$ cat src/rtl/fp32_tb_pkg.sv
// Shared types and constants for the fp32 adder stimulus sequencer.
// Holds the FSM state enum, LFSR masks and the directed corner-case operand table.
package fp32_tb_pkg;

    typedef enum logic [2:0] {
        ST_IDLE,
        ST_DIRECTED,
        ST_RANDOM,
        ST_DRAIN,
        ST_DONE
    } state_t;

    localparam logic [7:0]  FP32_EXP_MIN = 8'h01;
    localparam logic [7:0]  FP32_EXP_MAX = 8'hFE;

    localparam logic [31:0] OPND_MASK    = 32'h8020_0003;
    localparam logic [31:0] X2_SEED_XOR  = 32'h5A5A_5A5A;
    localparam logic [15:0] BUBBLE_MASK  = 16'hB400;
    localparam logic [15:0] BUBBLE_SEED  = 16'hBEEF;

    localparam logic [0:7][31:0] DIR_X1 = {
        32'h3F80_0000, 32'h3F80_0000, 32'h4049_0FDB, 32'h7F7F_FFFF,
        32'h0080_0000, 32'h3F80_0000, 32'h4B7F_FFFF, 32'hC0A0_0000
    };
    localparam logic [0:7][31:0] DIR_X2 = {
        32'h3F80_0000, 32'hBF80_0000, 32'h402D_F854, 32'h3F80_0000,
        32'h0080_0000, 32'h3380_0000, 32'h3F80_0000, 32'h4040_0000
    };

    // Clamp the exponent into the normal range so no NaN/Inf/denormal escapes.
    function automatic logic [31:0] sanitize(input logic [31:0] v);
        logic [31:0] r;
        r = v;
        if (v[30:23] < FP32_EXP_MIN) begin
            r[30:23] = FP32_EXP_MIN;
        end else if (v[30:23] > FP32_EXP_MAX) begin
            r[30:23] = FP32_EXP_MAX;
        end
        return r;
    endfunction

endpackage

$ cat src/rtl/lfsr_galois.sv
// Right-shifting Galois LFSR with synchronous seed reload and gated stepping.
// A zero seed would lock up the register, so it is replaced by 1.
module lfsr_galois #(
    parameter int              WIDTH = 32,
    parameter logic [WIDTH-1:0] MASK = '1,
    parameter logic [WIDTH-1:0] SEED = '1
) (
    input  logic             clk,
    input  logic             rst,
    input  logic             load,
    input  logic             step,
    output logic [WIDTH-1:0] q
);

    localparam logic [WIDTH-1:0] SEED_EFF = (SEED == '0) ? WIDTH'(1) : SEED;

    always_ff @(posedge clk or negedge rst) begin
        if (!rst) begin
            q <= SEED_EFF;
        end else if (load) begin
            q <= SEED_EFF;
        end else if (step) begin
            q <= (q >> 1) ^ (q[0] ? MASK : '0);
        end
    end

endmodule

$ cat src/rtl/fp32_add_stim.sv
// Stimulus sequencer for the fp32 adder: directed table, then LFSR-driven random
// normal-range pairs, optional bubbles, a drain interval and a one-cycle over pulse.
//
// state       | meaning
// ST_IDLE     | waiting for start after reset
// ST_DIRECTED | issuing directed table entries 1..7 (entry 0 goes out on the start edge)
// ST_RANDOM   | issuing NUM_RANDOM sanitised LFSR operand pairs
// ST_DRAIN    | val held low while the adder pipeline empties
// ST_DONE     | run complete, vec_cnt holds, start re-arms
module fp32_add_stim
    import fp32_tb_pkg::*;
#(
    parameter int unsigned NUM_RANDOM   = 1000,
    parameter logic [31:0] SEED         = 32'hACE1_2468,
    parameter int unsigned DRAIN_CYCLES = 8
) (
    input  logic        clk,
    input  logic        rst,
    input  logic        start,
    input  logic        gap_en,
    output logic [31:0] x1,
    output logic [31:0] x2,
    output logic        val,
    output logic        over,
    output logic        busy,
    output logic [31:0] vec_cnt
);

    localparam logic [31:0] RND_LAST   = (NUM_RANDOM == 0) ? 32'd0 : 32'(NUM_RANDOM - 1);
    localparam logic [31:0] DRAIN_LOAD = 32'(DRAIN_CYCLES - 1);

    state_t      state, state_nx;
    logic [2:0]  dir_idx, dir_idx_nx;
    logic [31:0] rnd_cnt, rnd_cnt_nx;
    logic [31:0] drain_cnt, drain_cnt_nx;
    logic [31:0] x1_nx, x2_nx;
    logic        over_nx, issue, issue_rnd;
    logic [31:0] lfsr_a, lfsr_b;
    logic [15:0] lfsr_bub;
    logic        accept, run_phase, bubble;

    assign accept    = start && (state == ST_IDLE || state == ST_DONE);
    assign run_phase = (state == ST_DIRECTED) || (state == ST_RANDOM);
    assign bubble    = run_phase && gap_en && lfsr_bub[0];

    lfsr_galois #(.WIDTH(32), .MASK(OPND_MASK), .SEED(SEED)) u_lfsr_x1 (
        .clk(clk), .rst(rst), .load(accept), .step(issue_rnd), .q(lfsr_a)
    );

    lfsr_galois #(.WIDTH(32), .MASK(OPND_MASK), .SEED(SEED ^ X2_SEED_XOR)) u_lfsr_x2 (
        .clk(clk), .rst(rst), .load(accept), .step(issue_rnd), .q(lfsr_b)
    );

    lfsr_galois #(.WIDTH(16), .MASK(BUBBLE_MASK), .SEED(BUBBLE_SEED)) u_lfsr_bub (
        .clk(clk), .rst(rst), .load(accept), .step(run_phase), .q(lfsr_bub)
    );

    // Each cycle decides what the output registers show next; the start edge
    // itself issues directed entry 0 so val rises the cycle after start.
    always_comb begin
        state_nx     = state;
        dir_idx_nx   = dir_idx;
        rnd_cnt_nx   = rnd_cnt;
        drain_cnt_nx = drain_cnt;
        x1_nx        = '0;
        x2_nx        = '0;
        over_nx      = 1'b0;
        issue        = 1'b0;
        issue_rnd    = 1'b0;
        unique case (state)
            ST_IDLE, ST_DONE: begin
                if (start) begin
                    issue      = 1'b1;
                    x1_nx      = DIR_X1[0];
                    x2_nx      = DIR_X2[0];
                    dir_idx_nx = 3'd1;
                    rnd_cnt_nx = '0;
                    state_nx   = ST_DIRECTED;
                end
            end
            ST_DIRECTED: begin
                if (!bubble) begin
                    issue      = 1'b1;
                    x1_nx      = DIR_X1[dir_idx];
                    x2_nx      = DIR_X2[dir_idx];
                    dir_idx_nx = dir_idx + 3'd1;
                    if (dir_idx == 3'd7) begin
                        if (NUM_RANDOM == 0) begin
                            state_nx     = ST_DRAIN;
                            drain_cnt_nx = DRAIN_LOAD;
                        end else begin
                            state_nx = ST_RANDOM;
                        end
                    end
                end
            end
            ST_RANDOM: begin
                if (!bubble) begin
                    issue      = 1'b1;
                    issue_rnd  = 1'b1;
                    x1_nx      = sanitize(lfsr_a);
                    x2_nx      = sanitize(lfsr_b);
                    rnd_cnt_nx = rnd_cnt + 32'd1;
                    if (rnd_cnt == RND_LAST) begin
                        state_nx     = ST_DRAIN;
                        drain_cnt_nx = DRAIN_LOAD;
                    end
                end
            end
            ST_DRAIN: begin
                if (drain_cnt == '0) begin
                    over_nx  = 1'b1;
                    state_nx = ST_DONE;
                end else begin
                    drain_cnt_nx = drain_cnt - 32'd1;
                end
            end
            default: state_nx = ST_IDLE;
        endcase
    end

    always_ff @(posedge clk or negedge rst) begin
        if (!rst) begin
            state     <= ST_IDLE;
            dir_idx   <= '0;
            rnd_cnt   <= '0;
            drain_cnt <= '0;
            x1        <= '0;
            x2        <= '0;
            val       <= 1'b0;
            over      <= 1'b0;
            busy      <= 1'b0;
            vec_cnt   <= '0;
        end else begin
            state     <= state_nx;
            dir_idx   <= dir_idx_nx;
            rnd_cnt   <= rnd_cnt_nx;
            drain_cnt <= drain_cnt_nx;
            x1        <= x1_nx;
            x2        <= x2_nx;
            val       <= issue;
            over      <= over_nx;
            busy      <= (state_nx == ST_DIRECTED) || (state_nx == ST_RANDOM) ||
                         (state_nx == ST_DRAIN);
            if (accept) begin
                vec_cnt <= 32'd1;
            end else if (issue && vec_cnt != '1) begin
                vec_cnt <= vec_cnt + 32'd1;
            end
        end
    end

endmodule

$ cat config.mk
export PLATFORM = asap7
export DESIGN_NAME = fp32_add_stim
export DESIGN_NICKNAME = d
export VERILOG_FILES = /design/src/rtl/fp32_tb_pkg.sv /design/src/rtl/lfsr_galois.sv /design/src/rtl/fp32_add_stim.sv
export SDC_FILE = /design/constraint.sdc
export NUM_CORES = 1
export LEC_CHECK = 0
export ABC_AREA = 1
export BUFFER_PORTS_ARGS = -buffer_cell BUFx2_ASAP7_75t_R
export CORE_ASPECT_RATIO = 1.4
export CORE_MARGIN = 1
export CORE_UTILIZATION = 45
export CORNER = TC
export DETAILED_ROUTE_END_ITERATION = 7
export PLACE_DENSITY = 0.67
export SETUP_SLACK_MARGIN = 10.0
export SLEW_MARGIN = 15
export SYNTH_ARGS = -nofsm -noshare
export SYNTH_HDL_FRONTEND = slang
export SYNTH_SLANG_ARGS = --single-unit
$ cat constraint.sdc
# times in ps, capacitances in fF
create_clock -name clk -period 350 [get_ports clk]
set_clock_uncertainty 10 [all_clocks]
set_input_delay 17.5 -clock clk [delete_from_list [all_inputs] [get_ports clk]]
set_output_delay 17.5 -clock clk [all_outputs]
set_load 1 [all_outputs]
$ cat asap7_excerpts/config.mk
# Excerpt of asap7/config.mk
# A value set with ?= is a default, which the design's own settings replace.
export DONT_USE_CELLS          = *x1p*_ASAP7* *xp*_ASAP7*
export DONT_USE_CELLS          += SDF* ICG*
export IO_PLACER_H             ?= M4
export IO_PLACER_V             ?= M5
export MIN_ROUTING_LAYER       ?= M2
export MIN_CLK_ROUTING_LAYER   ?= M4
export MAX_ROUTING_LAYER       ?= M7
$ cat asap7_excerpts/tech.lef
# Excerpt of asap7/lef/asap7_tech_1x_201209.lef
LAYER M1
  TYPE ROUTING ;
  DIRECTION VERTICAL ;
  PITCH 0.036 ;
  WIDTH 0.018 ;
END M1
LAYER M2
  TYPE ROUTING ;
  DIRECTION HORIZONTAL ;
  WIDTH 0.018 ;
  PITCH 0.045 0.036 ;
END M2
LAYER M3
  TYPE ROUTING ;
  DIRECTION VERTICAL ;
  PITCH 0.036 ;
  WIDTH 0.018 ;
END M3
LAYER M4
  TYPE ROUTING ;
  DIRECTION HORIZONTAL ;
  PITCH 0.048 ;
  WIDTH 0.024 ;
END M4
LAYER M5
  TYPE ROUTING ;
  DIRECTION VERTICAL ;
  PITCH 0.048 ;
  WIDTH 0.024 ;
END M5
LAYER M6
  TYPE ROUTING ;
  DIRECTION HORIZONTAL ;
  PITCH 0.064 ;
  WIDTH 0.032 ;
END M6
LAYER M7
  TYPE ROUTING ;
  DIRECTION VERTICAL ;
  PITCH 0.064 ;
  WIDTH 0.032 ;
  TYPE ROUTING ;
  DIRECTION VERTICAL ;
END M7
# Excerpt of asap7/lef/asap7sc7p5t_28_R_1x_220121a.lef
SITE asap7sc7p5t
  CLASS CORE ;
  SIZE 0.054 BY 0.270 ;
END asap7sc7p5t
$ cat asap7_excerpts/setRC.tcl
# Excerpt of asap7/setRC.tcl
# kohm/um and fF/um, for estimates until the routed wires are extracted.
set_layer_rc -layer M2 -resistance 4.62311E-02 -capacitance 1.84542E-01
set_layer_rc -layer M3 -resistance 3.63251E-02 -capacitance 1.53955E-01
set_layer_rc -layer M4 -resistance 2.03083E-02 -capacitance 1.89434E-01
set_layer_rc -layer M5 -resistance 1.93005E-02 -capacitance 1.71593E-01
set_layer_rc -layer M6 -resistance 1.18619E-02 -capacitance 1.76146E-01
set_layer_rc -layer M7 -resistance 1.25311E-02 -capacitance 1.47030E-01
set_wire_rc -signal -resistance 3.23151E-02 -capacitance 1.73323E-01
set_wire_rc -clock -resistance 5.13971E-02 -capacitance 1.44549E-01
$ cat asap7_excerpts/cells.lib
/* Parts of the Liberty data used for synthesis and timing (excerpt, values as in the source).
   Cells: for some kinds of gate, the type with the most instances after synthesis (run 1). It also
   covers part of the worst setup path after synthesis (run 1). Delay tables are given for some arcs
   of that path. The other tables are samples, cut to their first index points. All files have the
   units and conditions of the first. Other cells, attributes and tables are omitted. */
/* asap7/lib/NLDM/asap7sc7p5t_INVBUF_RVT_TT_nldm_220122.lib.gz */
library (asap7sc7p5t_INVBUF_RVT_TT_nldm_211120) {
  delay_model : table_lookup;
  capacitive_load_unit (1,ff);
  leakage_power_unit : "1pW";
  time_unit : "1ps";
  voltage_unit : "1V";
  nom_temperature : 25;
  nom_voltage : 0.7;
  operating_conditions (PVT_0P7V_25C) {
    process : 1;
    temperature : 25;
    voltage : 0.7;
  }
  cell (INVx1_ASAP7_75t_R) {
    area : 0.04374;
    leakage_power () {
      value : 51.1588;
    }
    pin (Y) {
      direction : output;
      function : "!A";
    }
    pin (A) {
      direction : input;
      capacitance : 0.619928;
      rise_capacitance : 0.619928;
      fall_capacitance : 0.619647;
    }
  }
}
/* asap7/lib/NLDM/asap7sc7p5t_OA_RVT_TT_nldm_211120.lib.gz */
library (asap7sc7p5t_OA_RVT_TT_nldm_211120) {
  lu_table_template (delay_template_7x7_x1) {
    variable_1 : input_net_transition;
    variable_2 : total_output_net_capacitance;
  }
  cell (OAI21x1_ASAP7_75t_R) {
    area : 0.11664;
    pin (Y) {
      direction : output;
      function : "(!A1 * !A2) + (!B)";
      timing () {
        related_pin : "A1";
        timing_sense : negative_unate;
        timing_type : combinational;
        cell_rise (delay_template_7x7_x1) {
          index_1 ("5, 10, 20, 40, 80, 160, 320");
          index_2 ("0.72, 1.44, 2.88, 5.76, 11.52, 23.04, 46.08");
          values ( \
            "10.3316, 13.1814, 18.8372, 30.0249, 52.3277, 96.8692, 185.869", \
            "11.8486, 14.727, 20.4185, 31.5702, 53.9106, 98.4307, 187.404", \
            "14.9952, 18.023, 23.7343, 34.8714, 57.1136, 101.681, 190.586", \
            "19.4931, 23.4895, 30.292, 41.7025, 63.7443, 108.134, 197.146", \
            "25.6414, 30.8957, 39.9554, 54.438, 77.4349, 121.961, 210.727", \
            "34.0132, 41.0289, 53.0984, 72.1754, 102.44, 149.52, 238.686", \
            "46.4748, 55.475, 71.1027, 96.6761, 136.315, 198.535, 293.891" \
          );
        }
      }
    }
    pin (A1) {
      direction : input;
      capacitance : 1.1124;
      rise_capacitance : 1.1124;
      fall_capacitance : 1.09705;
    }
    pin (A2) {
      direction : input;
      capacitance : 0.952497;
      rise_capacitance : 0.952497;
      fall_capacitance : 0.952422;
    }
    pin (B) {
      direction : input;
      capacitance : 1.25069;
      rise_capacitance : 1.24855;
      fall_capacitance : 1.25069;
    }
  }
}
/* asap7/lib/NLDM/asap7sc7p5t_SEQ_RVT_TT_nldm_220123.lib */
library (asap7sc7p5t_SEQ_RVT_TT_nldm_220123) {
  power_lut_template (passive_power_template_7x1) {
    variable_1 : input_transition_time;
  }
  cell (DFFASRHQNx1_ASAP7_75t_R) {
    area : 0.37908;
    leakage_power () {
      value : 288.555;
    }
    pin (QN) {
      direction : output;
      function : "IQN";
    }
    pin (CLK) {
      direction : input;
      capacitance : 0.462899;
      rise_capacitance : 0.462899;
      fall_capacitance : 0.461096;
      internal_power () {
        when : "(!D * !RESETN * !SETN * !QN)";
        rise_power (passive_power_template_7x1) {
          index_1 ("5, 10, 20");
          values ( \
            "0.267014, 0.264108, 0.259228" \
          );
        }
      }
    }
    pin (D) {
      direction : input;
      capacitance : 0.561679;
      rise_capacitance : 0.561679;
      fall_capacitance : 0.558755;
    }
    pin (RESETN) {
      direction : input;
      capacitance : 0.73979;
      rise_capacitance : 0.73979;
      fall_capacitance : 0.737324;
    }
    pin (SETN) {
      direction : input;
      capacitance : 1.07945;
      rise_capacitance : 1.07724;
      fall_capacitance : 1.07945;
    }
    ff (IQN,IQNN) {
      clear : "!SETN";
      clocked_on : "CLK";
      next_state : "!D";
      preset : "!RESETN";
    }
  }
}
/* asap7/lib/NLDM/asap7sc7p5t_SIMPLE_RVT_TT_nldm_211120.lib.gz */
library (asap7sc7p5t_SIMPLE_RVT_TT_nldm_211120) {
  lu_table_template (delay_template_7x7_x1) {
    variable_1 : input_net_transition;
    variable_2 : total_output_net_capacitance;
  }
  cell (NAND2x1_ASAP7_75t_R) {
    area : 0.08748;
    leakage_power () {
      value : 91.2355;
    }
    pin (Y) {
      direction : output;
      function : "(!A) + (!B)";
    }
    pin (A) {
      direction : input;
      capacitance : 0.990183;
      rise_capacitance : 0.990183;
      fall_capacitance : 0.953971;
    }
    pin (B) {
      direction : input;
      capacitance : 0.990331;
      rise_capacitance : 0.988843;
      fall_capacitance : 0.990331;
    }
  }
  cell (NAND2x2_ASAP7_75t_R) {
    area : 0.1458;
    pin (Y) {
      direction : output;
      function : "(!A) + (!B)";
      timing () {
        related_pin : "A";
        timing_sense : negative_unate;
        timing_type : combinational;
        cell_rise (delay_template_7x7_x1) {
          index_1 ("5, 10, 20, 40, 80, 160, 320");
          index_2 ("1.44, 2.88, 5.76, 11.52, 23.04, 46.08, 92.16");
          values ( \
            "10.308, 13.3441, 19.0595, 30.568, 53.4593, 99.1586, 190.513", \
            "12.0015, 14.9962, 20.89, 32.3737, 55.2773, 100.898, 192.259", \
            "15.6461, 18.69, 24.5359, 36.0475, 58.9927, 104.532, 195.885", \
            "21.1904, 25.2834, 32.0861, 43.7188, 66.3631, 112.205, 203.298", \
            "28.903, 34.6813, 43.8463, 58.3173, 81.7271, 126.992, 217.873", \
            "40.2223, 47.9293, 60.3941, 80.5302, 110.895, 157.637, 248.58", \
            "56.9282, 67.1518, 84.3181, 111.403, 153.341, 214.891, 310.729" \
          );
        }
      }
    }
    pin (A) {
      direction : input;
      capacitance : 1.92205;
      rise_capacitance : 1.92205;
      fall_capacitance : 1.84754;
    }
    pin (B) {
      direction : input;
      capacitance : 2.03952;
      rise_capacitance : 2.03814;
      fall_capacitance : 2.03952;
    }
  }
  cell (NOR2x1_ASAP7_75t_R) {
    area : 0.08748;
    leakage_power () {
      value : 82.0628;
    }
    pin (Y) {
      direction : output;
      function : "(!A * !B)";
    }
    pin (A) {
      direction : input;
      capacitance : 1.00136;
      rise_capacitance : 0.963743;
      fall_capacitance : 1.00136;
    }
    pin (B) {
      direction : input;
      capacitance : 1.01718;
      rise_capacitance : 1.01718;
      fall_capacitance : 1.01471;
    }
  }
}
* The excerpt's cells in the synthesized netlist (run 1)
Instances and area:
- DFFASRHQNx1 | count 249, area 94.391 sq um
- INVx1 | count 249, area 10.891 sq um
- NAND2x1 | count 136, area 11.897 sq um
- NOR2x1 | count 135, area 11.810 sq um
- OAI21x1 | count 105, area 12.247 sq um
- NAND2x2 | count 7, area 1.021 sq um
- other types (36) | count 519, area 55.404 sq um
- all cells | count 1400, area 197.661 sq um

* Slew, load and delay along the worst setup path after synthesis (run 1)
OpenSTA, ideal clock, no wires.
Launch: kind register to register, clock arrival at the launching flip-flop 0.0 ps
Arc by arc:
- DFFASRHQNx1 | arc CLK->QN, transitions rise->fall, input slew 0.0 ps, load 4.65 fF, arc delay 73.8 ps, arrival at the output 73.8 ps
- NAND2x2 | arc B->Y, transitions fall->rise, input slew 49.4 ps, load 4.42 fF, arc delay 28.9 ps, arrival at the output 102.7 ps
- NOR2x2 | arc A->Y, transitions rise->fall, input slew 33.0 ps, load 5.67 fF, arc delay 25.5 ps, arrival at the output 128.1 ps
- NAND2x2 | arc A->Y, transitions fall->rise, input slew 28.9 ps, load 7.82 fF, arc delay 32.0 ps, arrival at the output 160.1 ps
- NOR2x2 | arc A->Y, transitions rise->fall, input slew 43.7 ps, load 6.73 fF, arc delay 30.6 ps, arrival at the output 190.7 ps
- AOI21x1 | arc A1->Y, transitions fall->rise, input slew 34.5 ps, load 2.59 fF, arc delay 24.4 ps, arrival at the output 215.1 ps
- NOR2x2 | arc B->Y, transitions rise->fall, input slew 31.1 ps, load 10.87 fF, arc delay 32.3 ps, arrival at the output 247.4 ps
- BUFx3 | arc A->Y, transitions fall->fall, input slew 44.6 ps, load 10.97 fF, arc delay 41.5 ps, arrival at the output 289.0 ps
- OAI21x1 | arc A1->Y, transitions fall->rise, input slew 29.4 ps, load 0.56 fF, arc delay 16.4 ps, arrival at the output 305.3 ps
At the end point: data arrival time 305.3 ps, required time 313.1 ps, slack 7.8 ps

==> results of run 1 <==
[placed cells by master (no fill, tap or decap), types with 9 or more instances in the layout]
cell type,count
OA21x2,26
BUFx6f,17
BUFx2,108
AOI21x1,31
NAND3x1,32
AOI22x1,17
AND3x1,37
OAI21x1,105
NAND2x1,136
OR4x1,9
DFFASRHQNx1,249
INVx1,247
AO21x1,116
NOR2x1,135
TIEHIx1,249
OAI22x1,11
AND2x2,49
XOR2x2,12
BUFx16f,12
AND4x1,22
AO32x1,22
NOR3x1,15
BUFx3,69
OR3x1,17
[final cells by class]
class	count	area, µm²
clock buffer	17	4.72
multi-input combinational	836	87.0
fill	2281	202
tie	249	10.9
clock inverter	8	1.04
inverter	259	11.6
timing repair buffer	196	16.8
sequential	249	94.4
tap	182	5.31
[worst max path at each step]
stage / startpoint / end / slack (ps) / cells past startpoint
floorplan: drain_cnt[0] / drain_cnt[22] / 11 / 9
global placement: state[2] / rnd_cnt[15] / 12 / 7
detailed placement: state[2] / rnd_cnt[15] / 7 / 7
CTS: state[0] / vec_cnt[9] / 10 / 11
global route: state[1] / vec_cnt[16] / 7 / 10
finish: state[1] / vec_cnt[9] / 17 / 10
[critical path: stages, from the launching register on]
cell	delay, ps
DFFASRHQNx1	71
INVx2	17
NAND3x1	18
OAI21x1	39
NOR2x2	27
INVx4	18
OAI21x1	24
BUFx6f	32
NAND2x1	16
INVx2	19
OAI21x1	16
[power groups by stage]
| stage | Clock, W | Combinational (W) | Sequential, W |
|---|---|---|---|
| finish | 0.000610 | 0.00139 | 0.00115 |
| global route | 0.000640 | 0.00146 | 0.00116 |
| CTS | 0.000617 | 0.00135 | 0.00115 |
| global placement | 0 | 0.00133 | 0.00116 |
| detailed placement | 0 | 0.00135 | 0.00117 |
| floorplan | 0 | 0.00109 | 0.00115 |
[through the flow]
stage / std cells / power (W) / setup WS [ps] / hold WS, ps / instance area, µm²
after floorplan: 1648 / 0.00224 / 11.3 / -19.2 / 209
after global placement: 1944 / 0.00249 / 12.2 / 21.4 / 224
after detailed placement: 1944 / 0.00251 / 7.05 / 22.9 / 224
after CTS: 1976 / 0.00312 / 10.3 / 0.610 / 230
after global routing: 1996 / 0.00326 / 6.68 / 0.351 / 232
final: 1996 / 0.00314 / 16.6 / 2.38 / 232
[cell families (layout without fill, tap and decap cells)]
family / Yosys count / in the layout / synth area share [%]
AO/OA/AOI/OAI: 343 / 343 / 19.0
buffers and inverters: 314 / 480 / 8.24
XOR/XNOR: 20 / 20 / 1.62
flip-flops: 249 / 249 / 47.8
AND/OR/NAND/NOR: 473 / 473 / 23.3
other: 1 / 249 / 0.0221
[registers in the layout (all words and copies together), names as in the netlist]
name,cells
u_lfsr_x1.q,32
x2,32
u_lfsr_bub.q,16
vec_cnt,32
x1,32
state,3
over,1
u_lfsr_x2.q,32
drain_cnt,32
dir_idx,3
val,1
rnd_cnt,32
busy,1
[layer usage]
metal  up-vias  global-route usage [%]
M4          57                    1.55
M7           -                       0
M6           0                       0
M5           0                    1.28
M1        5054                       -
M2        7526                    19.3
M3         616                    20.0
[repair_timing]
| item | in CTS | in global routing |
|---|---|---|
| hold buffers | 7 | 0 |
| setup buffers | 0 | 20 |
| pin swaps | 0 | 5 |
| hold endpoints to repair | 263 | 0 |
| resized for setup | 1 | 3 |
| setup endpoints to repair | 3 | 34 |
[synthesized netlist by cell type]
master | count | area share (%)
NAND2x1 | 136 | 6.0
AO32x1 | 22 | 1.3
AO31x2 | 1 | 0.12
INVx2 | 5 | 0.15
BUFx3 | 4 | 0.18
AND2x4 | 1 | 0.074
AO21x1 | 116 | 5.1
NOR3x1 | 15 | 1.2
BUFx6f | 3 | 0.22
OR2x2 | 6 | 0.27
XNOR2x2 | 8 | 0.65
AOI22x1 | 17 | 1.3
XOR2x2 | 12 | 0.97
OR4x1 | 9 | 0.46
AND2x2 | 49 | 2.2
OAI21x1 | 105 | 6.2
BUFx12f | 1 | 0.13
AND3x2 | 1 | 0.052
INVx4 | 1 | 0.044
AOI211x1 | 3 | 0.27
OA31x2 | 1 | 0.11
BUFx2 | 41 | 1.5
AOI21x1 | 31 | 1.8
NAND3x1 | 32 | 2.6
TIEHIx1 | 1 | 0.022
BUFx5 | 2 | 0.12
NOR2x1 | 135 | 6.0
AO221x1 | 6 | 0.44
NOR2x2 | 6 | 0.44
NAND2x2 | 7 | 0.52
INVx1 | 249 | 5.5
BUFx4f | 3 | 0.18
OA21x2 | 26 | 1.3
DFFASRHQNx1 | 249 | 48
INVx3 | 4 | 0.15
AND3x1 | 37 | 1.6
OAI22x1 | 11 | 0.81
OR3x1 | 17 | 0.75
AO22x1 | 1 | 0.066
BUFx4 | 1 | 0.052
OA211x2 | 3 | 0.18
AND4x1 | 22 | 1.1
==> summary.txt, run 1 <==
Drt
  • M3 WL: 2130 µm
  • Routed vias/inst: 6.64
  • DR pass1 iterations: 4
  • Highest routed layer: M5
  • DR vias: between 10000 and 15000
  • Wire length on M2: around 1300 µm
  • Initial DRC count: 353
  • Post-DRT Antenna Nets: 0
  • DR WL/cell: 1.93 µm
  • M4 Wirelength: 320 µm
  • Drc violations: 0
  • Routed wire length: 3860 µm

STA
  • Worst-margin pin slew: 249 ps
  • Rel. slew slack: 22.1%
  • Final count of hold timing violations: 0
  • Final worst-path cycle share: 95.2%
  • Final count of negative-setup-slack endpoints: 0
  • Slew Viols, Final: 0
  • RSZ-0062 raised after global routing: true
  • Setup TNS: 0 ps
  • Final min period: about 330 ps
  • Fmax: 3000 MHz

Global routing
  • Total Routing Usage GR: 8.73%
  • GRT overflow: 0
  • Vias in the first global route: approximately 12000
  • First-pass GRT wire length: 6180 µm
  • Pin count of the biggest net entering global routing: 60

Yosys
  • Count of state elements after synthesis: 249
  • Yosys cell types: 42
  • Post-Syn Instances: 1400
  • Syn Std Cell Area: about 200 µm²
  • Warnings, synthesis: 1
  • Register area share after synthesis: between 40% and 50%
  • Syn avg cell area: 0.141 µm²

Die
  • Die area: about 530 µm²
  • Chip height: 26.8 µm
  • Initial Utilization: 45.6%
  • Core box area: 434 µm²
  • Row count: 91
  • # IOs: 103
  • Die Wd: 19.7 µm

Worst setup path
  • Worst-path fanout max: 15
  • Startpoint Class: register
  • RR Startpoint: state[1]
  • R2R cell count: 10
  • Critical path class: reg -> reg
  • Reg2Reg Setup Slack: around 17 ps
  • Worst Path Required: around 400 ps
  • Critical Path AT: 385 ps
  • Reg2reg end: vec_cnt[9]
  • Setup crit end kind: register

Run status
  • Status: complete, no violations

Pwr
  • Leakage power: 168 nW
  • Combinational fraction of design power: 44.1%
  • Maximum vdd ir drop: 4.11 mV
  • Clk pwr share: 19.4%
  • Int Power: 0.00186 W
  • Switching power total: 0.00129 W
  • Sequential share of power: a little over a third
  • Sw frac: about two fifths
  • PD cells: between 10000 and 15000 nW/µm²

CTS
  • CTS tree: done
  • TritonCTS buffer count: 15
  • Clock sink total: 249
  • Max Root-Sink Buffers: 3
  • Latest clock arrival within the worst-skew pair: 85 ps
  • CTS root buf: BUFx8
  • Clk slew on worst S/H paths: 17 ps
  • H-tree levels: 1

Worst hold path
  • WHS Endpoint: val
  • Hold path depth: 5
  • HP Start: gap_en
  • Hold Crit Class: in -> reg

Place
  • Dpl hpwl: ~2800 µm
  • IO Port Bufs: 102
  • Global placement routability congestion: roughly 0.56

Finish
  • Core Util, Final: 53.4%
  • Ratio of cells with drive above 1 in the final layout: 19.5%
  • Synthesis-to-layout area growth: 17.3%
  • Final net count: 1810
  • ANT cells: 0

Run
  • Max-cap viol count: 0
Note: power is estimated with default switching activity, not from simulation.
==> run 2: changes to the inputs <==
--- a/config.mk
+++ b/config.mk
@@ -5,7 +5,6 @@
 export SDC_FILE = /design/constraint.sdc
 export NUM_CORES = 1
 export LEC_CHECK = 0
-export ABC_AREA = 1
 export BUFFER_PORTS_ARGS = -buffer_cell BUFx2_ASAP7_75t_R
 export CORE_ASPECT_RATIO = 1.4
 export CORE_MARGIN = 1
==> summary.txt, run 2 <==
Run status
  • Status: complete, no violations

Worst setup path
  • Worst-path fanout max: 6
  • Critical path class: reg -> reg
  • R2R cell count: 6
  • Setup crit end kind: register
  • Reg2reg end: vec_cnt[29]
  • Crit. Startpoint: vec_cnt[8]
  • Startpoint Class: register
  • Reg2Reg Setup Slack: 12 ps
  • Critical Path AT: between 400 and 500 ps
  • RR Startpoint: vec_cnt[8]
  • CP Capture Point: vec_cnt[29]
  • Worst Path Required: 414 ps

Worst hold path
  • Hold Crit Class: in -> reg
  • HP Start: start

Yosys
  • Warnings, synthesis: 1
  • Async S/R FF share, synth: 100%
  • Synth Flop Type: DFFASRHQNx1
  • Yosys cell types: 46
  • Top post-synthesis cells by count: DFFASRHQNx1 (249), INVx1 (149), AND3x1 (93)
  • Synth area leaders: DFFASRHQNx1 (53%), OAI21x1 (6.0%), AND3x1 (4.6%)
  • Most numerous cell in the Yosys netlist: DFFASRHQNx1
  • Count of state elements after synthesis: 249
  • Register area share after synthesis: 53.1%
  • Largest area contributor in the netlist: DFFASRHQNx1
  • Syn avg cell area: 0.154 µm²
  • Share of the synthesized area in the top cell type: 53.1%
  • Post-Syn Instances: 1150
  • Syn Std Cell Area: 178 µm²

Die
  • Core box area: 389 µm²
  • Die Wd: 18.8 µm
  • Row count: 86
  • Die area: 479 µm²
  • Initial Utilization: 45.7%
  • Chip height: roughly 26 µm
  • # IOs: slightly above 100

Drt
  • Routed vias/inst: a little under 7
  • Initial DRC count: 234
  • DR vias: 12072
  • M4 Wirelength: 300 µm
  • Wire length on M2: around 1200 µm
  • DR pass1 iterations: 3
  • DR WL/cell: approximately 2 µm
  • Routed wire length: 3480 µm
  • Drc violations: 0
  • Post-DRT Antenna Nets: 0
  • M3 WL: 1930 µm

Finish
  • Commonest cells after routing, fill and taps aside: DFFASRHQNx1 (249), TIEHIx1 (249), INVx1 (148), BUFx2 (111), BUFx3 (101)
  • Synthesis-to-layout area growth: 19.7%
  • Ratio of cells with drive above 1 in the final layout: roughly a quarter
  • ANT cells: 0
  • Final net count: 1567

STA
  • RSZ-0062 raised after global routing: true
  • Final count of negative-setup-slack endpoints: 0
  • Fmax: just under 3000 MHz
  • Setup TNS: 0 ps
  • Slew Viols, Final: 0
  • Worst-margin pin slew: 209 ps
  • Final count of hold timing violations: 0
  • Final min period: about 340 ps
  • Rel. slew slack: 34.8%
  • Final worst-path cycle share: roughly 97%
  • Hold Slack: 12.7 ps

Pwr
  • Leakage power: 161 nW
  • Int Power: about 0.0018 W
  • PD cells: 13400 nW/µm²
  • Combinational fraction of design power: 39.4%
  • Maximum vdd ir drop: ~4.8 mV
  • Clk pwr share: 21.1%
  • Sequential share of power: about two fifths
  • Design Power: 0.00285 W
  • Switching power total: between 0.001 and 0.0015 W
  • Sw frac: 37.6%

CTS
  • Clock sink total: 249
  • Max Root-Sink Buffers: 3
  • Clk slew on worst S/H paths: 18 ps
  • CTS tree: done
  • Latest clock arrival within the worst-skew pair: 83 ps
  • H-tree levels: 1
  • TritonCTS buffer count: 14
  • CTS root buf: BUFx8

Global routing
  • First-pass GRT wire length: between 5000 and 6000 µm
  • Pin count of the biggest net entering global routing: 92
  • Vias in the first global route: 11224
  • Total Routing Usage GR: under 10%
  • GRT overflow: 0

Run
  • Max-cap viol count: 0

Place
  • IO Port Bufs: around 100
  • Dpl hpwl: 2450 µm
  • Global placement routability congestion: 0.562
[run 2: cell types whose count changed in the layout (fill, tap and decap cells not counted), moves of 29 or more]
cell and delta:
NAND2x1 -80, BUFx3 +32, AND3x1 +56, NAND3x1 -29
NOR2x1 -104, AO21x1 -42, INVx1 -99
[run 2: power by group through the flow]
stage | Sequential [W] | Combinational [W] | Clock (W)
after floorplan | 0.00113 | 0.000858 | 0
after global placement | 0.00114 | 0.00110 | 0
after CTS | 0.00113 | 0.00112 | 0.000608
final | 0.00113 | 0.00112 | 0.000600
after detailed placement | 0.00114 | 0.00111 | 0
after global routing | 0.00114 | 0.00118 | 0.000632
[run 2: stage by stage]
| stage | area (µm²) | cells | util (%) | setup slack [ps] |
|---|---|---|---|---|
| floorplan | 189 | 1398 | - | 5.55 |
| global route | 213 | 1742 | 54.7 | 9.64 |
| global placement | 205 | 1701 | 52.8 | 14.0 |
| detailed placement | 205 | 1701 | 52.8 | 10.3 |
| CTS | 212 | 1734 | 54.5 | 10.6 |
| finish | 213 | 1742 | 54.7 | 12.0 |
[run 2: repair_timing]
| item | 4_1_cts | 5_1_grt |
|---|---|---|
| endpoints found under the setup margin | 2 | 33 |
| gates resized for setup | 0 | 4 |
| hold buffers | 8 | 0 |
| endpoints found under the hold margin | 245 | 0 |
| setup buffers | 2 | 8 |
| pin swaps | 2 | 10 |
[run 2: how the worst min path moves through the flow]
stage                 endpoint  slack, ps  cells past startpoint
2_1_floorplan  u_lfsr_bub.q[0]        -19                      0
3_3_place_gp   u_lfsr_x1.q[15]         14                      1
3_5_place_dp            x1[16]         14                      1
4_1_cts               state[2]         11                      6
5_1_grt               state[2]         11                      6
6_report              state[2]         13                      6
[run 2: final cells by class]
cell class	count	area, µm²
Fill cell	2026	176
Sequential cell	249	94.4
Multi-Input combinational cell	676	71.1
Timing Repair Buffer	222	18.8
Tie cell	249	10.9
Inverter	151	6.66
Clock buffer	21	5.28
Tap cell	172	5.02
Clock inverter	2	0.423
[run 2: logic make-up after synthesis]
kind of cell | share of synthesized area [%]
AOI/OAI and AO/OA | 18.2
xor gates and xnor gates | 2.45
adders and majority gates | 0.0739
buffers and inverters | 6.86
DFF | 53.1
other | 0.0246
and+or+nand+nor | 19.3
[run 2: worst max-delay path, cell delays in order, from the launching register on]
cell and delay [ps]:
DFFASRHQNx1 63, OR4x1 54, OR4x2 56, OR2x6 31, OR5x1 54, OR3x1 36, AO21x2 26
[run 2: per-layer routing]
| metal | GRT usage [%] | up-vias | part of all wire, % |
|---|---|---|---|
| M1 | - | 4501 | - |
| M2 | 19.7 | 6875 | 34 |
| M3 | 20.1 | 638 | 55 |
| M4 | 1.84 | 58 | 8.6 |
| M5 | 1.50 | 0 | 1.8 |
| M6 | 0 | 0 | 0 |
| M7 | 0 | - | 0 |
==> run 3: changes to the inputs <==
--- a/config.mk
+++ b/config.mk
@@ -5,7 +5,7 @@
 export SDC_FILE = /design/constraint.sdc
 export NUM_CORES = 1
 export LEC_CHECK = 0
-export BUFFER_PORTS_ARGS = -buffer_cell BUFx2_ASAP7_75t_R
+export BUFFER_PORTS_ARGS = -buffer_cell BUFx4_ASAP7_75t_R
 export CORE_ASPECT_RATIO = 1.4
 export CORE_MARGIN = 1
 export CORE_UTILIZATION = 45
==> summary.txt, run 3 (synthesis results as in run 2) <==
Drt
  • M4 Wirelength: 303 µm
  • DR pass1 iterations: 4
  • Drc violations: 0
  • DR WL/cell: 2.01 µm
  • Post-DRT Antenna Nets: 0
  • Routed vias/inst: approximately 6.9
  • M3 WL: 1940 µm
  • Routed wire length: 3540 µm
  • Wire length on M2: about 1200 µm
  • DR vias: 12225
  • Initial DRC count: roughly 280

Die
  • Die Wd: 18.8 µm
  • Die area: approximately 480 µm²
  • Core box area: between 300 and 400 µm²
  • Chip height: 25.5 µm
  • Row count: 86
  • # IOs: 103
  • Initial Utilization: 45.7%

Finish
  • Ratio of cells with drive above 1 in the final layout: 25.1%
  • ANT cells: 0
  • Synthesis-to-layout area growth: 22.2%
  • Commonest cells after routing, fill and taps aside: DFFASRHQNx1 (249), TIEHIx1 (249), INVx1 (149), BUFx3 (113), BUFx4 (101)
  • Final net count: 1583
  • Fillers: between 2000 and 2500

STA
  • Slew Viols, Final: 0
  • Fmax: 2980 MHz
  • Final count of hold timing violations: 0
  • Final count of negative-setup-slack endpoints: 0
  • Final worst-path cycle share: 95.9%
  • RSZ-0062 raised after global routing: true
  • Rel. slew slack: between 30% and 40%
  • Worst-margin pin slew: 195 ps
  • Final worst slack: roughly 14 ps
  • Final min period: about 340 ps
  • Setup TNS: 0 ps

Pwr
  • Clk pwr share: ~20%
  • Sw frac: a little under two fifths
  • PD cells: 13500 nW/µm²
  • Combinational fraction of design power: 41.1%
  • Sequential share of power: slightly below 40%
  • Leakage power: 172 nW
  • Maximum vdd ir drop: 4.25 mV
  • Int Power: 0.00183 W
  • Switching power total: 0.00110 W

Worst setup path
  • R2R cell count: 6
  • Setup crit end kind: register
  • Critical Path AT: ~390 ps
  • Buf/Inv on CP: 0
  • Reg2reg end: vec_cnt[20]
  • Worst path cell trace: OR4x1 > OR4x2 > OR2x6 > OR4x2 > OAI21x1 > AND3x1
  • Worst-path fanout max: 7
  • Reg2Reg Setup Slack: roughly 14 ps
  • Slowest CP cell: DFFASRHQNx1
  • RR Startpoint: vec_cnt[9]
  • Critical path class: reg -> reg
  • Max incr delay on CP: between 60 and 70 ps
  • Critical path's top delay family: simple AND/OR/NAND/NOR gates
  • Worst Path Required: 401 ps
  • Most frequent CP cell: OR4x2
  • Startpoint Class: register

Global routing
  • GRT overflow: 0
  • Total Routing Usage GR: under 10%
  • Pin count of the biggest net entering global routing: 70
  • Vias in the first global route: 11127
  • Gr busiest metal: M3
  • Grt M2 use: 19.7%
  • GRT M3 Usage: 20.0%
  • GR Util M4: 1.85%
  • First-pass GRT wire length: 5610 µm

CTS
  • Clock sink total: roughly 250
  • Latest clock arrival within the worst-skew pair: 84 ps
  • H-tree levels: 1
  • CTS root buf: BUFx8
  • Max Root-Sink Buffers: 3
  • CTS tree: done
  • TritonCTS buffer count: 14
  • Clk slew on worst S/H paths: roughly 18 ps

Worst hold path
  • Hold Crit Class: in -> async

Place
  • Place WS: 11.9 ps
  • Dpl hpwl: 2460 µm
  • IO Port Bufs: between 100 and 150
  • Global placement routability congestion: between 0.5 and 0.6

Run
  • Max-cap viol count: 0

Run status
  • Status: complete, no violations
[run 3: cell count changes in the layout (fill, tap and decap cells not counted), sizes merged]
cell,delta
BUF,+12
CKINVDC,-1
INV,+4
OA21,+1
AO211,+1
[run 3: layer usage]
metal	vias up	share of wire [%]
M5	0	1.7
M4	67	8.6
M3	649	55
M7	-	0
M1	4539	-
M2	6970	35
M6	0	0
[run 3: worst max path at each step]
stage	from	endpoint	slack (ps)	cells past startpoint
6_report	vec_cnt[9]	vec_cnt[20]	14	6
5_1_grt	vec_cnt[23]	vec_cnt[29]	8	6
4_1_cts	rnd_cnt[14]	rnd_cnt[26]	10	6
3_5_place_dp	vec_cnt[9]	vec_cnt[29]	12	6
3_3_place_gp	vec_cnt[10]	vec_cnt[29]	14	6
2_1_floorplan	vec_cnt[7]	vec_cnt[29]	6	6
[run 3: timing repair]
action / 4_1_cts / 5_1_grt
setup buffers: 0 / 21
resized for setup: 0 / 6
hold buffers: 8 / 1
hold endpoints to repair: 209 / 3
endpoints found under the setup margin: 0 / 45
[run 3: area by class of cell]
type	instances	area (µm²)	share of cell area (%)
repair buffers	236	22.9	10.6
tie cells	249	10.9	5.02
inverters	151	6.66	3.07
clock buffers	19	4.93	2.27
flip-flops and latches	249	94.4	43.5
multi-input cells	678	71.7	33.0
clock inverters	5	0.496	0.228
well taps	172	5.02	2.31
[run 3: worst min-delay path, cell delays in order]
cell,delay [ps]
BUFx2,13
BUFx2,16
BUFx2,16
BUFx2,17
BUFx8,23
BUFx10,31
[run 3: power groups by stage]
stage,Combinational (W),Sequential (W),Clock [W]
floorplan,0.000858,0.00113,0
global placement,0.00115,0.00114,0
detailed placement,0.00116,0.00115,0
CTS,0.00116,0.00113,0.000604
global route,0.00126,0.00114,0.000627
finish,0.00120,0.00113,0.000596
[run 3: stage by stage]
| step | hold WS (ps) | cell area, µm² | power [W] | utilization [%] | instances |
|---|---|---|---|---|---|
| 2_1_floorplan | -19.2 | 189 | 0.00199 | - | 1398 |
| 3_3_place_gp | 19.3 | 208 | 0.00229 | 53.6 | 1703 |
| 3_5_place_dp | 19.4 | 208 | 0.00230 | 53.6 | 1703 |
| 4_1_cts | 0.221 | 214 | 0.00290 | 55.2 | 1735 |
| 5_1_grt | 14.0 | 217 | 0.00303 | 55.8 | 1759 |
| 6_report | 10.3 | 217 | 0.00293 | 55.8 | 1759 |
